==> src/rtl/instr_fetch.sv <==
// instr_fetch: instruction fetch stage with a single outstanding memory request,
// an IF/ID pipeline register and a one-entry hold buffer for stalled decode.
//
// Ports:
//   clk, rst                  clock, asynchronous active-high reset
//   stall                     decode not accepting; IF/ID is held
//   redirect, redirect_pc     taken branch/jump pulse and its target
//   imem_req, imem_addr       fetch request strobe and address
//   imem_rvalid, imem_rdata   instruction memory response
//   if_valid, if_instr,       IF/ID register contents
//   if_pc, if_pc_plus4
//   opcode, funct             decode fields of if_instr (combinational)
module instr_fetch #(
   parameter logic [31:0] RESET_PC = 32'h0000_0000
) (
   input  logic        clk,
   input  logic        rst,
   input  logic        stall,
   input  logic        redirect,
   input  logic [31:0] redirect_pc,
   output logic        imem_req,
   output logic [31:0] imem_addr,
   input  logic        imem_rvalid,
   input  logic [31:0] imem_rdata,
   output logic        if_valid,
   output logic [31:0] if_instr,
   output logic [31:0] if_pc,
   output logic [31:0] if_pc_plus4,
   output logic [5:0]  opcode,
   output logic [5:0]  funct
);

   typedef enum logic [2:0] {IDLE, REQ, WAIT, HOLD, DRAIN} state_t;

   state_t      state;
   logic [31:0] pc;
   logic [31:0] hold_instr;
   logic [31:0] hold_pc;

   // pc is only advanced once a response has been accepted, so it equals the
   // address of the request in flight for the whole REQ/WAIT window.
   assign imem_addr = pc;
   assign opcode    = if_instr[31:26];
   assign funct     = if_instr[5:0];

   always_ff @(posedge clk or posedge rst) begin
      if (rst) begin
         state       <= IDLE;
         pc          <= RESET_PC;
         imem_req    <= 1'b0;
         if_valid    <= 1'b0;
         if_instr    <= '0;
         if_pc       <= '0;
         if_pc_plus4 <= '0;
         hold_instr  <= '0;
         hold_pc     <= '0;
      end else begin
         imem_req <= 1'b0;
         if (redirect) begin
            // Hold buffer content is dead once the state leaves HOLD.
            pc       <= redirect_pc & 32'hFFFF_FFFC;
            if_valid <= 1'b0;
            case (state)
               REQ: state <= DRAIN;
               WAIT, DRAIN: begin
                  if (imem_rvalid) begin
                     state    <= REQ;
                     imem_req <= 1'b1;
                  end else begin
                     state <= DRAIN;
                  end
               end
               default: begin
                  state    <= REQ;
                  imem_req <= 1'b1;
               end
            endcase
         end else begin
            // Decode took the current word; a load below overrides this clear.
            if (if_valid && !stall)
               if_valid <= 1'b0;
            case (state)
               IDLE: begin
                  state    <= REQ;
                  imem_req <= 1'b1;
               end
               REQ: state <= WAIT;
               WAIT: begin
                  if (imem_rvalid) begin
                     pc <= pc + 32'd4;
                     if (!if_valid || !stall) begin
                        if_valid    <= 1'b1;
                        if_instr    <= imem_rdata;
                        if_pc       <= pc;
                        if_pc_plus4 <= pc + 32'd4;
                        state       <= REQ;
                        imem_req    <= 1'b1;
                     end else begin
                        hold_instr <= imem_rdata;
                        hold_pc    <= pc;
                        state      <= HOLD;
                     end
                  end
               end
               HOLD: begin
                  if (!stall) begin
                     if_valid    <= 1'b1;
                     if_instr    <= hold_instr;
                     if_pc       <= hold_pc;
                     if_pc_plus4 <= hold_pc + 32'd4;
                     state       <= REQ;
                     imem_req    <= 1'b1;
                  end
               end
               DRAIN: begin
                  if (imem_rvalid) begin
                     state    <= REQ;
                     imem_req <= 1'b1;
                  end
               end
               default: state <= IDLE;
            endcase
         end
      end
   end

endmodule

==> config.mk <==
export PLATFORM = ihp-sg13g2
export DESIGN_NAME = instr_fetch
export DESIGN_NICKNAME = d
export VERILOG_FILES = /design/src/rtl/instr_fetch.sv
export SDC_FILE = /design/constraint.sdc
export NUM_CORES = 1
export LEC_CHECK = 0
export BUFFER_PORTS_ARGS = -buffer_cell sg13g2_buf_1
export CAP_MARGIN = 20
export CORE_MARGIN = 22
export CORE_UTILIZATION = 35
export CTS_BUF_LIST = sg13g2_buf_4
export DETAILED_ROUTE_END_ITERATION = 16
export PLACE_DENSITY_LB_ADDON = 0.3
export SETUP_SLACK_MARGIN = 0.4
export SKIP_LAST_GASP = 1
export SLEW_MARGIN = 25
export SYNTH_ARGS = -nofsm -noshare
export SYNTH_HDL_FRONTEND = slang
export SYNTH_SLANG_ARGS = --single-unit
==> constraint.sdc <==
create_clock -name clk -period 3.6 [get_ports clk]
set_input_delay 0.54 -clock clk [delete_from_list [all_inputs] [get_ports clk]]
set_output_delay 0.54 -clock clk [all_outputs]
set_load 0.005 [all_outputs]
==> reports/metrics.csv, run 1 <==
metric,value,unit
violations,fanout limit,
p_sw_frac,0.240,
finalSetupViolCount,0,
worstSetupStartpoint,state[0],
ir_worst_vdd,3.22,mV
clock_latency,0.40,ns
ys.warnings.count,1,
hp-start,if_instr[25],
core,50400,um2
netlist_instances,1033,
worst-path-stages,10,
max_stage_delay,0.29,ns
path_cells,"buf_1, nor2_1, nor3_1, nand2_1, buf_2, buf_1, buf_1, buf_1, buf_1, o21ai_1",
ys_seq_area_frac,0.515,
period_share,0.573,
vias,7805,
antenna_cells,0,
wl_metal2,19900,um
fmax,485,MHz
drv_fanout,1,
skew,0.00949,ns
gp_congestion,0.550,
worstMarginPinSlew,0.738,ns
drt_pass1_iterations,4,
p_int,4590,uW
end_kind,register,
top_usage_layer,Metal2,
rsz0062_at_grt,false,
drt_iter0_markers,303,
cts_buffer_depth,3,
rr_endpoint,if_instr[6],
syn_area_per_cell,17.4,um2
postCtsHoldBufs,0,
grt_pass1_wl,61800,um
mostFrequentLayoutCells,"buf_1, dfrbpq_1, nand2_1, o21ai_1, a21oi_1",
die_w,271,um
syn_area,18000,um2
grt_max_degree,17,
clkSinkCount,189,
leakagePower,1.99,uW
synth.distinct_cells,35,
setup_tns,0,ns
cts_buffers,49,
hp-class,reg2reg,
seqPwrFrac,0.636,
worstSetupPathType,reg2reg,
outcome,finished with violations,
dr_wl_metal3,20800,um
worstPathRequired,3.86,ns
fin_cells,1285,
track_usage,0.0741,
reg2reg_from,state[0],
drtAntennaViolNets,0,
p_switching,1450,uW
yosys_register_bits,189,
rows,59,
area_growth,10.3,%
num_io_pins,211,
cpMostUsedCell,buf_1,
power_density,305,nW/um2
htree_levels,5,
drv_cap,0,
slew_headroom,0.706,
layout.nets,1353,
tap_cells,0,
gr-usage-metal4,0,
cts.reportedPaths.clkPinSlew,0.05,ns
use_metal2,0.166,
die_h,271,um
grt_pass1_vias,8383,
crit_family,buffers and inverters,
vias_per_cell,6.07,
slowest_stage,nand2_1,
clkPwrFrac,0.170,
multi_input_area,7380,um2
endpoint,if_instr[6],
use_metal3,0.133,
layout_commonest_cell,buf_1,
layout-drive-gt1-share,0.0498,
cts_tree,built,
fin_crit,2.06,ns
reg2reg_slack,1.54,ns
antenna_found_initial,0,
seq_area,9260,um2
start_util,0.356,
drv_slew,0,
routedWlPerCell,32.0,um
design_area,19800,um2
path_buf_inv,6,
wl,41100,um
grt_overflow,0,
io_buffers,202,
worstPathMaxFanout,8,
hold_violations,0,
cts_root_buf,buf_4,
placedCellCount,1233,
p_comb_frac,0.194,
dieArea,73200,um2
reg2reg_depth,10,
crit_arrival,2.33,ns
route.metal4.wl,381,um
placed_area,19100,um2
cts_resized,0,
post-cts-setup-buffer-count,0,
dp_hpwl,32500,um
drc,0,
fill_cells,3214,
start_kind,register,
## metrics by stage
| stage | util | hold slack, ns | worst slack [ns] | power [uW] |
|---|---|---|---|---|
| after CTS | 0.393 | 0.270 | 1.49 | 6120 |
| after floorplan | - | 0.270 | 1.22 | 4530 |
| after detailed placement | 0.379 | 0.274 | 1.26 | 5100 |
| final | 0.393 | 0.283 | 1.54 | 6040 |
| after global placement | 0.379 | 0.270 | 1.28 | 5080 |
| after global routing | 0.393 | 0.246 | 1.28 | 6400 |
## kinds of logic after synthesis
family                    count (synthesis)  synth area share
AOI/OAI and AO/OA                       224             0.116
muxes                                    65            0.0656
and+or+nand+nor                         333             0.161
buffers and inverters                   137            0.0736
xor gates and xnor gates                 84            0.0678
other                                     1          0.000404
DFF                                     189             0.515
## final cells by class
cell class              instances  share of cell area
clock buffers                  49              0.0359
clock inverters                 3            0.000823
inverters                      11             0.00311
multi-input cells             706               0.372
flip-flops and latches        189               0.467
tie cells                       6             0.00220
repair buffers                321               0.119
## power by group through the flow
stage / combinational, uW / clock (uW) / sequential [uW]
after global placement: 1200 / 0 / 3880
final: 1170 / 1030 / 3840
after floorplan: 695 / 0 / 3830
after detailed placement: 1210 / 0 / 3890
after CTS: 1220 / 1060 / 3850
after global routing: 1350 / 1150 / 3890
## per-layer routing
layer   part of all wire  up-vias
Metal1                 -     4112
Metal2              0.48     3630
Metal3              0.51       63
Metal4            0.0093        0
Metal5                 0        -
## how the worst min path moves through the flow
stage / end / slack [ns] / cells past startpoint
2_1_floorplan: if_pc_plus4[15] / 0.27 / 2
3_3_place_gp: if_instr[24] / 0.27 / 2
3_5_place_dp: if_instr[22] / 0.27 / 2
4_1_cts: imem_addr[25] / 0.27 / 3
5_1_grt: imem_addr[26] / 0.25 / 3
6_report: if_instr[25] / 0.28 / 2
## worst reg2reg max path: cells and delay by family (launching register included)
family          cells  stage delay (ns)
buf+inv             6             0.99
simple gates        3             0.59
flops               1             0.23
compound gates      1             0.12
## state kept, by name (all words and copies together) (netlist names)
signal	cells
if_valid	1
hold_pc	30
state	3
hold_instr	32
if_instr	32
imem_req	1
imem_addr	30
if_pc	30
if_pc_plus4	30
## cell usage after synthesis
cell / n / area share
or3_1: 3 / 0.0021
nor2_1: 26 / 0.010
nor2b_2: 1 / 0.00071
tielo: 1 / 0.00040
a21oi_1: 76 / 0.038
dfrbpq_1: 189 / 0.52
nand2_2: 1 / 0.00061
or2_1: 4 / 0.0020
and2_1: 64 / 0.032
buf_8: 12 / 0.016
buf_2: 43 / 0.022
mux2_1: 65 / 0.066
or4_1: 1 / 0.00081
and3_1: 5 / 0.0035
and4_1: 6 / 0.0048
inv_1: 11 / 0.0033
buf_1: 65 / 0.026
a22oi_1: 13 / 0.0078
a221oi_1: 4 / 0.0032
nand2b_1: 3 / 0.0015
nor3_1: 16 / 0.0081
nand3_1: 22 / 0.011
buf_4: 5 / 0.0040
xor2_1: 41 / 0.033
nand2_1: 150 / 0.061
o21ai_1: 128 / 0.065
nand3b_1: 3 / 0.0021
xnor2_1: 43 / 0.035
nor2b_1: 2 / 0.0010
nor4_1: 2 / 0.0012
a21o_1: 3 / 0.0021
buf_16: 1 / 0.0025
nor2_2: 2 / 0.0012
nand4_1: 16 / 0.0097
nor4_2: 6 / 0.0073
Note: power is estimated with default switching activity, not from simulation.
==> inputs of run 2 (changes only) <==
==> constraint.sdc (replaced) <==
create_clock -name clk -period 1.7 [get_ports clk]
set_input_delay 0.255 -clock clk [delete_from_list [all_inputs] [get_ports clk]]
set_output_delay 0.255 -clock clk [all_outputs]
set_load 0.005 [all_outputs]
==> reports/metrics.csv, run 2 (synthesis gave the netlist of run 1 again) <==
metric,value,unit
drt_iter0_markers,346,
mostFrequentLayoutCells,"buf_1, dfrbpq_1, nand2_1, o21ai_1, a21oi_1",
wl,42900,um
gp_congestion,0.562,
outcome,finished with violations,
cts_buffers,49,
finalSetupViolCount,0,
drv_cap,0,
skew,0.0119,ns
fin_cells,1415,
p_sw_frac,0.242,
core,50400,um2
clock_latency,0.40,ns
seqPwrFrac,0.621,
drv_slew,0,
die_w,271,um
cts_tree,built,
htree_levels,5,
p_int,9910,uW
vias,8255,
grt_pass1_wl,62200,um
end_kind,register,
clkPwrFrac,0.166,
setup_tns,0,ns
p_switching,3160,uW
power_density,601,nW/um2
crit_arrival,1.69,ns
hold_slack,0.0156,ns
crit_family,simple AND/OR/NAND/NOR gates,
holdPathStages,3,
top_regs,"hold_instr x32, if_instr x32",
fin_crit,1.43,ns
layout.nets,1483,
worst-path-stages,8,
vias_per_cell,5.83,
layout_commonest_cell,buf_1,
reg2reg_depth,8,
grt_pass1_vias,8464,
cts.reportedPaths.clkPinSlew,0.05,ns
multi_input_area,7550,um2
cts_root_buf,buf_4,
leakagePower,1.91,uW
fill_cells,3070,
seq_area,9300,um2
dp_hpwl,33300,um
path_cells,"nand4_1, buf_4, or3_2, buf_1, nor3_2, nand3_1, xor2_1, a221oi_1",
dieArea,73200,um2
antenna_cells,0,
placed_area,19600,um2
rsz0062_at_grt,true,
area_growth,21.0,%
track_usage,0.0745,
violations,fanout limit,
design_area,21800,um2
placedCellCount,1277,
io_buffers,202,
num_io_pins,211,
worstPathRequired,1.96,ns
hold_violations,0,
drc,0,
die_h,271,um
clkSinkCount,189,
finish.utilization,0.431,
start_util,0.356,
period_share,0.839,
drv_fanout,1,
slowest_stage,or3_2,
worstMarginPinSlew,0.299,ns
antenna_found_initial,0,
start_kind,register,
fmax,701,MHz
hp-class,in2reg,
layout-drive-gt1-share,0.142,
ir_worst_vdd,20.6,mV
tap_cells,0,
drt_pass1_iterations,5,
slew_headroom,0.881,
routedWlPerCell,30.3,um
grt_max_degree,17,
p_comb_frac,0.212,
worstSetupPathType,reg2reg,
rows,59,
max_stage_delay,0.21,ns
path_buf_inv,2,
worstPathMaxFanout,4,
drtAntennaViolNets,0,
grt_overflow,0,
cts_buffer_depth,3,
## run 2: changes by cell type in the layout (fill, tap and decap cells not counted), moves of 16 or more
cell | before | now
dfrbpq_1 | 189 | 168
dlygate4sd3_1 | 0 | 16
dfrbpq_2 | 0 | 21
buf_8 | 1 | 20
buf_4 | 50 | 67
buf_1 | 317 | 350
buf_2 | 2 | 44
## run 2: layout make-up
type	count	area share
clock buffer	49	0.0327
clock inverter	3	0.000751
inverter	11	0.00300
multi-input combinational	706	0.347
sequential	189	0.427
tie	6	0.00200
timing repair buffer	451	0.187
## run 2: path summary, 6_finish.rpt
| path | startpoint | endpoint | slack [ns] |
|---|---|---|---|
| worst min-delay path | redirect_pc[13] | imem_addr[13] | 0.02 |
| worst max register to register | imem_addr[7] | if_pc_plus4[26] | 0.27 |
| max in group asynchronous | rst | hold_pc[26] | 1.03 |
| worst max-delay path | imem_addr[7] | if_pc_plus4[26] | 0.27 |
| worst min register to register | if_instr[25] | if_instr[25] | 0.28 |
| min in group asynchronous | rst | imem_addr[18] | 0.08 |
## run 2: power groups by stage
| stage | sequential, uW | combinational, uW | clock, uW |
|---|---|---|---|
| finish | 8130 | 2770 | 2180 |
| global route | 8240 | 3150 | 2390 |
| CTS | 8150 | 2740 | 2190 |
| detailed placement | 8220 | 2710 | 0 |
| global placement | 8190 | 2680 | 0 |
| floorplan | 8100 | 1470 | 0 |
## run 2: layer usage
| layer | vias up | share of wire | GRT usage | wire length (um) |
|---|---|---|---|---|
| Metal1 | 4369 | - | - | - |
| Metal5 | - | 0 | 0 | 0 |
| Metal4 | 0 | 0.018 | 0 | 754 |
| Metal2 | 3764 | 0.51 | 0.174 | 21800 |
| Metal3 | 122 | 0.47 | 0.129 | 20300 |
## run 2: through the flow
stage          setup slack (ns)  power (uW)
2_1_floorplan             0.393        9570
3_3_place_gp              0.162       10900
3_5_place_dp              0.154       10900
4_1_cts                   0.280       13100
5_1_grt                   0.181       13800
6_report                  0.274       13100
## run 2: what timing repair did
item                                   4_1_cts  5_1_grt
setup endpoints to repair                  155      171
gates resized for setup                     44       92
hold buffers                                 5       11
pin swaps                                   22       41
endpoints found under the hold margin        5       11
setup buffers                               20       50
## run 2: worst min-delay path: cells and delay by family
kind,cells,cell delay [ns]
AOI/OAI and AO/OA,1,0.04
buffers and inverters,1,0.05
and+or+nand+nor,1,0.04
==> inputs of run 3 (changes only) <==
==> constraint.sdc (replaced) <==
create_clock -name clk -period 1.27 [get_ports clk]
set_input_delay 0.1905 -clock clk [delete_from_list [all_inputs] [get_ports clk]]
set_output_delay 0.1905 -clock clk [all_outputs]
set_load 0.005 [all_outputs]
==> reports/metrics.csv, run 3 (synthesis gave the netlist of run 1 again) <==
metric,value,unit
outcome,finished with violations,
violations,"fanout limit, setup timing",
finalSetupViolCount,45,
gp_congestion,0.522,
num_io_pins,211,
period_share,1.16,
p_switching,4870,uW
wl,47900,um
crit_arrival,1.74,ns
worstPathMaxFanout,5,
hp-class,in2reg,
end_kind,register,
crit_family,simple AND/OR/NAND/NOR gates,
dieArea,73200,um2
clock_latency,0.40,ns
reg2reg_from,imem_addr[17],
rsz0062_at_grt,true,
drv_slew,0,
drt_iter0_markers,475,
layout_setup_ws,-0.206,ns
max_stage_delay,0.21,ns
drc,0,
layout_commonest_cell,buf_1,
p_comb_frac,0.319,
cts_buffer_depth,3,
layout-drive-gt1-share,0.325,
drv_fanout,1,
area_growth,54.8,%
antenna_cells,0,
path_buf_inv,3,
slowest_stage,dfrbpq_2,
clkPwrFrac,0.143,
finish.utilization,0.552,
power_density,735,nW/um2
worst-path-stages,9,
setup_tns,-2.82,ns
cts_buffers,49,
path_cells,"and4_1, nand4_1, buf_4, nor4_2, buf_4, buf_8, nand2_2, xor2_1, o21ai_1",
worstMarginPinSlew,0.239,ns
fmax,678,MHz
top_regs,"hold_instr x32, if_instr x32",
reg2reg_depth,9,
start_kind,register,
grt_overflow,0,
start_util,0.356,
layout.nets,1758,
drtAntennaViolNets,0,
ir_worst_vdd,11.0,mV
slew_headroom,0.905,
cts_tree,built,
grt_pass1_vias,9561,
p_sw_frac,0.238,
mostFrequentLayoutCells,"buf_1, buf_2, o21ai_1, buf_8, dfrbpq_1",
track_usage,0.0826,
leakagePower,1.68,uW
cts_root_buf,buf_4,
drt_pass1_iterations,4,
routedWlPerCell,28.3,um
seqPwrFrac,0.538,
cts.reportedPaths.clkPinSlew,0.05,ns
vias_per_cell,5.62,
worstPathRequired,1.53,ns
holdPathStages,3,
hold_violations,0,
grt_max_degree,17,
fin_crit,1.48,ns
core,50400,um2
rows,59,
clkSinkCount,189,
grt_pass1_wl,69300,um
drv_cap,0,
skew,0.0136,ns
vias,9522,
io_buffers,202,
die_w,271,um
worstSetupStartpoint,imem_addr[17],
die_h,271,um
antenna_found_initial,0,
dp_hpwl,34300,um
worstSetupPathType,reg2reg,
hp-start,stall,
tap_cells,0,
cpMostUsedCell,buf_4,
htree_levels,5,
p_int,15600,uW
-- run 3: cell count changes in the layout (fill, tap and decap cells not counted), moves of 51 or more --
cell,change
dfrbpq_1,-62
nand2_2,+51
buf_8,+91
dfrbpq_2,+62
buf_2,+95
nand2_1,-51
-- run 3: final cells by class --
cell class	instances	area [um2]
sequential	189	9410
tie	6	43.5
timing repair buffer	726	9760
clock inverter	6	32.7
inverter	11	72.6
fill	2673	22600
clock buffer	49	711
multi-input combinational	706	7790
-- run 3: timing repair --
| item | 4_1_cts | 5_1_grt |
|---|---|---|
| setup buffers | 133 | 80 |
| pin swaps | 55 | 67 |
| endpoints found under the setup margin | 322 | 325 |
| endpoints found under the hold margin | 76 | 0 |
| gates resized for setup | 469 | 106 |
| hold buffers | 62 | 0 |
-- run 3: worst min-delay path, cell delays in order --
cell and delay (ns):
buf_1 0.12, nand2b_1 0.11, a21oi_1 0.06
-- run 3: per-stage QoR --
stage	hold WS (ns)	instance area [um2]	cells	setup WS (ns)	total power, uW
floorplan	0.270	19200	1038	-0.0145	13300
global placement	0.269	20800	1363	-0.232	14800
detailed placement	0.273	20800	1363	-0.238	14900
CTS	0.0803	26400	1613	-0.0885	19800
global route	0.0794	27800	1693	-0.272	21500
finish	0.114	27800	1693	-0.206	20400
-- run 3: final timing paths --
path                                        to  slack [ns]
min in group asynchronous          hold_pc[12]        0.17
worst min-delay path                  if_valid        0.11
max in group asynchronous       hold_instr[14]        0.75
worst min register to register     if_instr[0]        0.30
worst max-delay path             imem_addr[25]       -0.21
worst max register to register   imem_addr[25]       -0.21
-- run 3: power groups by stage --
stage / clock (uW) / combinational, uW / sequential (uW)
4_1_cts: 2990 / 5930 / 10900
3_5_place_dp: 0 / 3950 / 10900
6_report: 2930 / 6530 / 11000
2_1_floorplan: 0 / 2460 / 10900
5_1_grt: 3230 / 7150 / 11100
3_3_place_gp: 0 / 3920 / 10900
-- run 3: layer usage --
layer,track usage,vias up,routed length (um)
Metal5,0,-,0
Metal4,0.00136,0,1300
Metal3,0.130,214,20600
Metal2,0.208,4370,26100
Metal1,-,4938,-
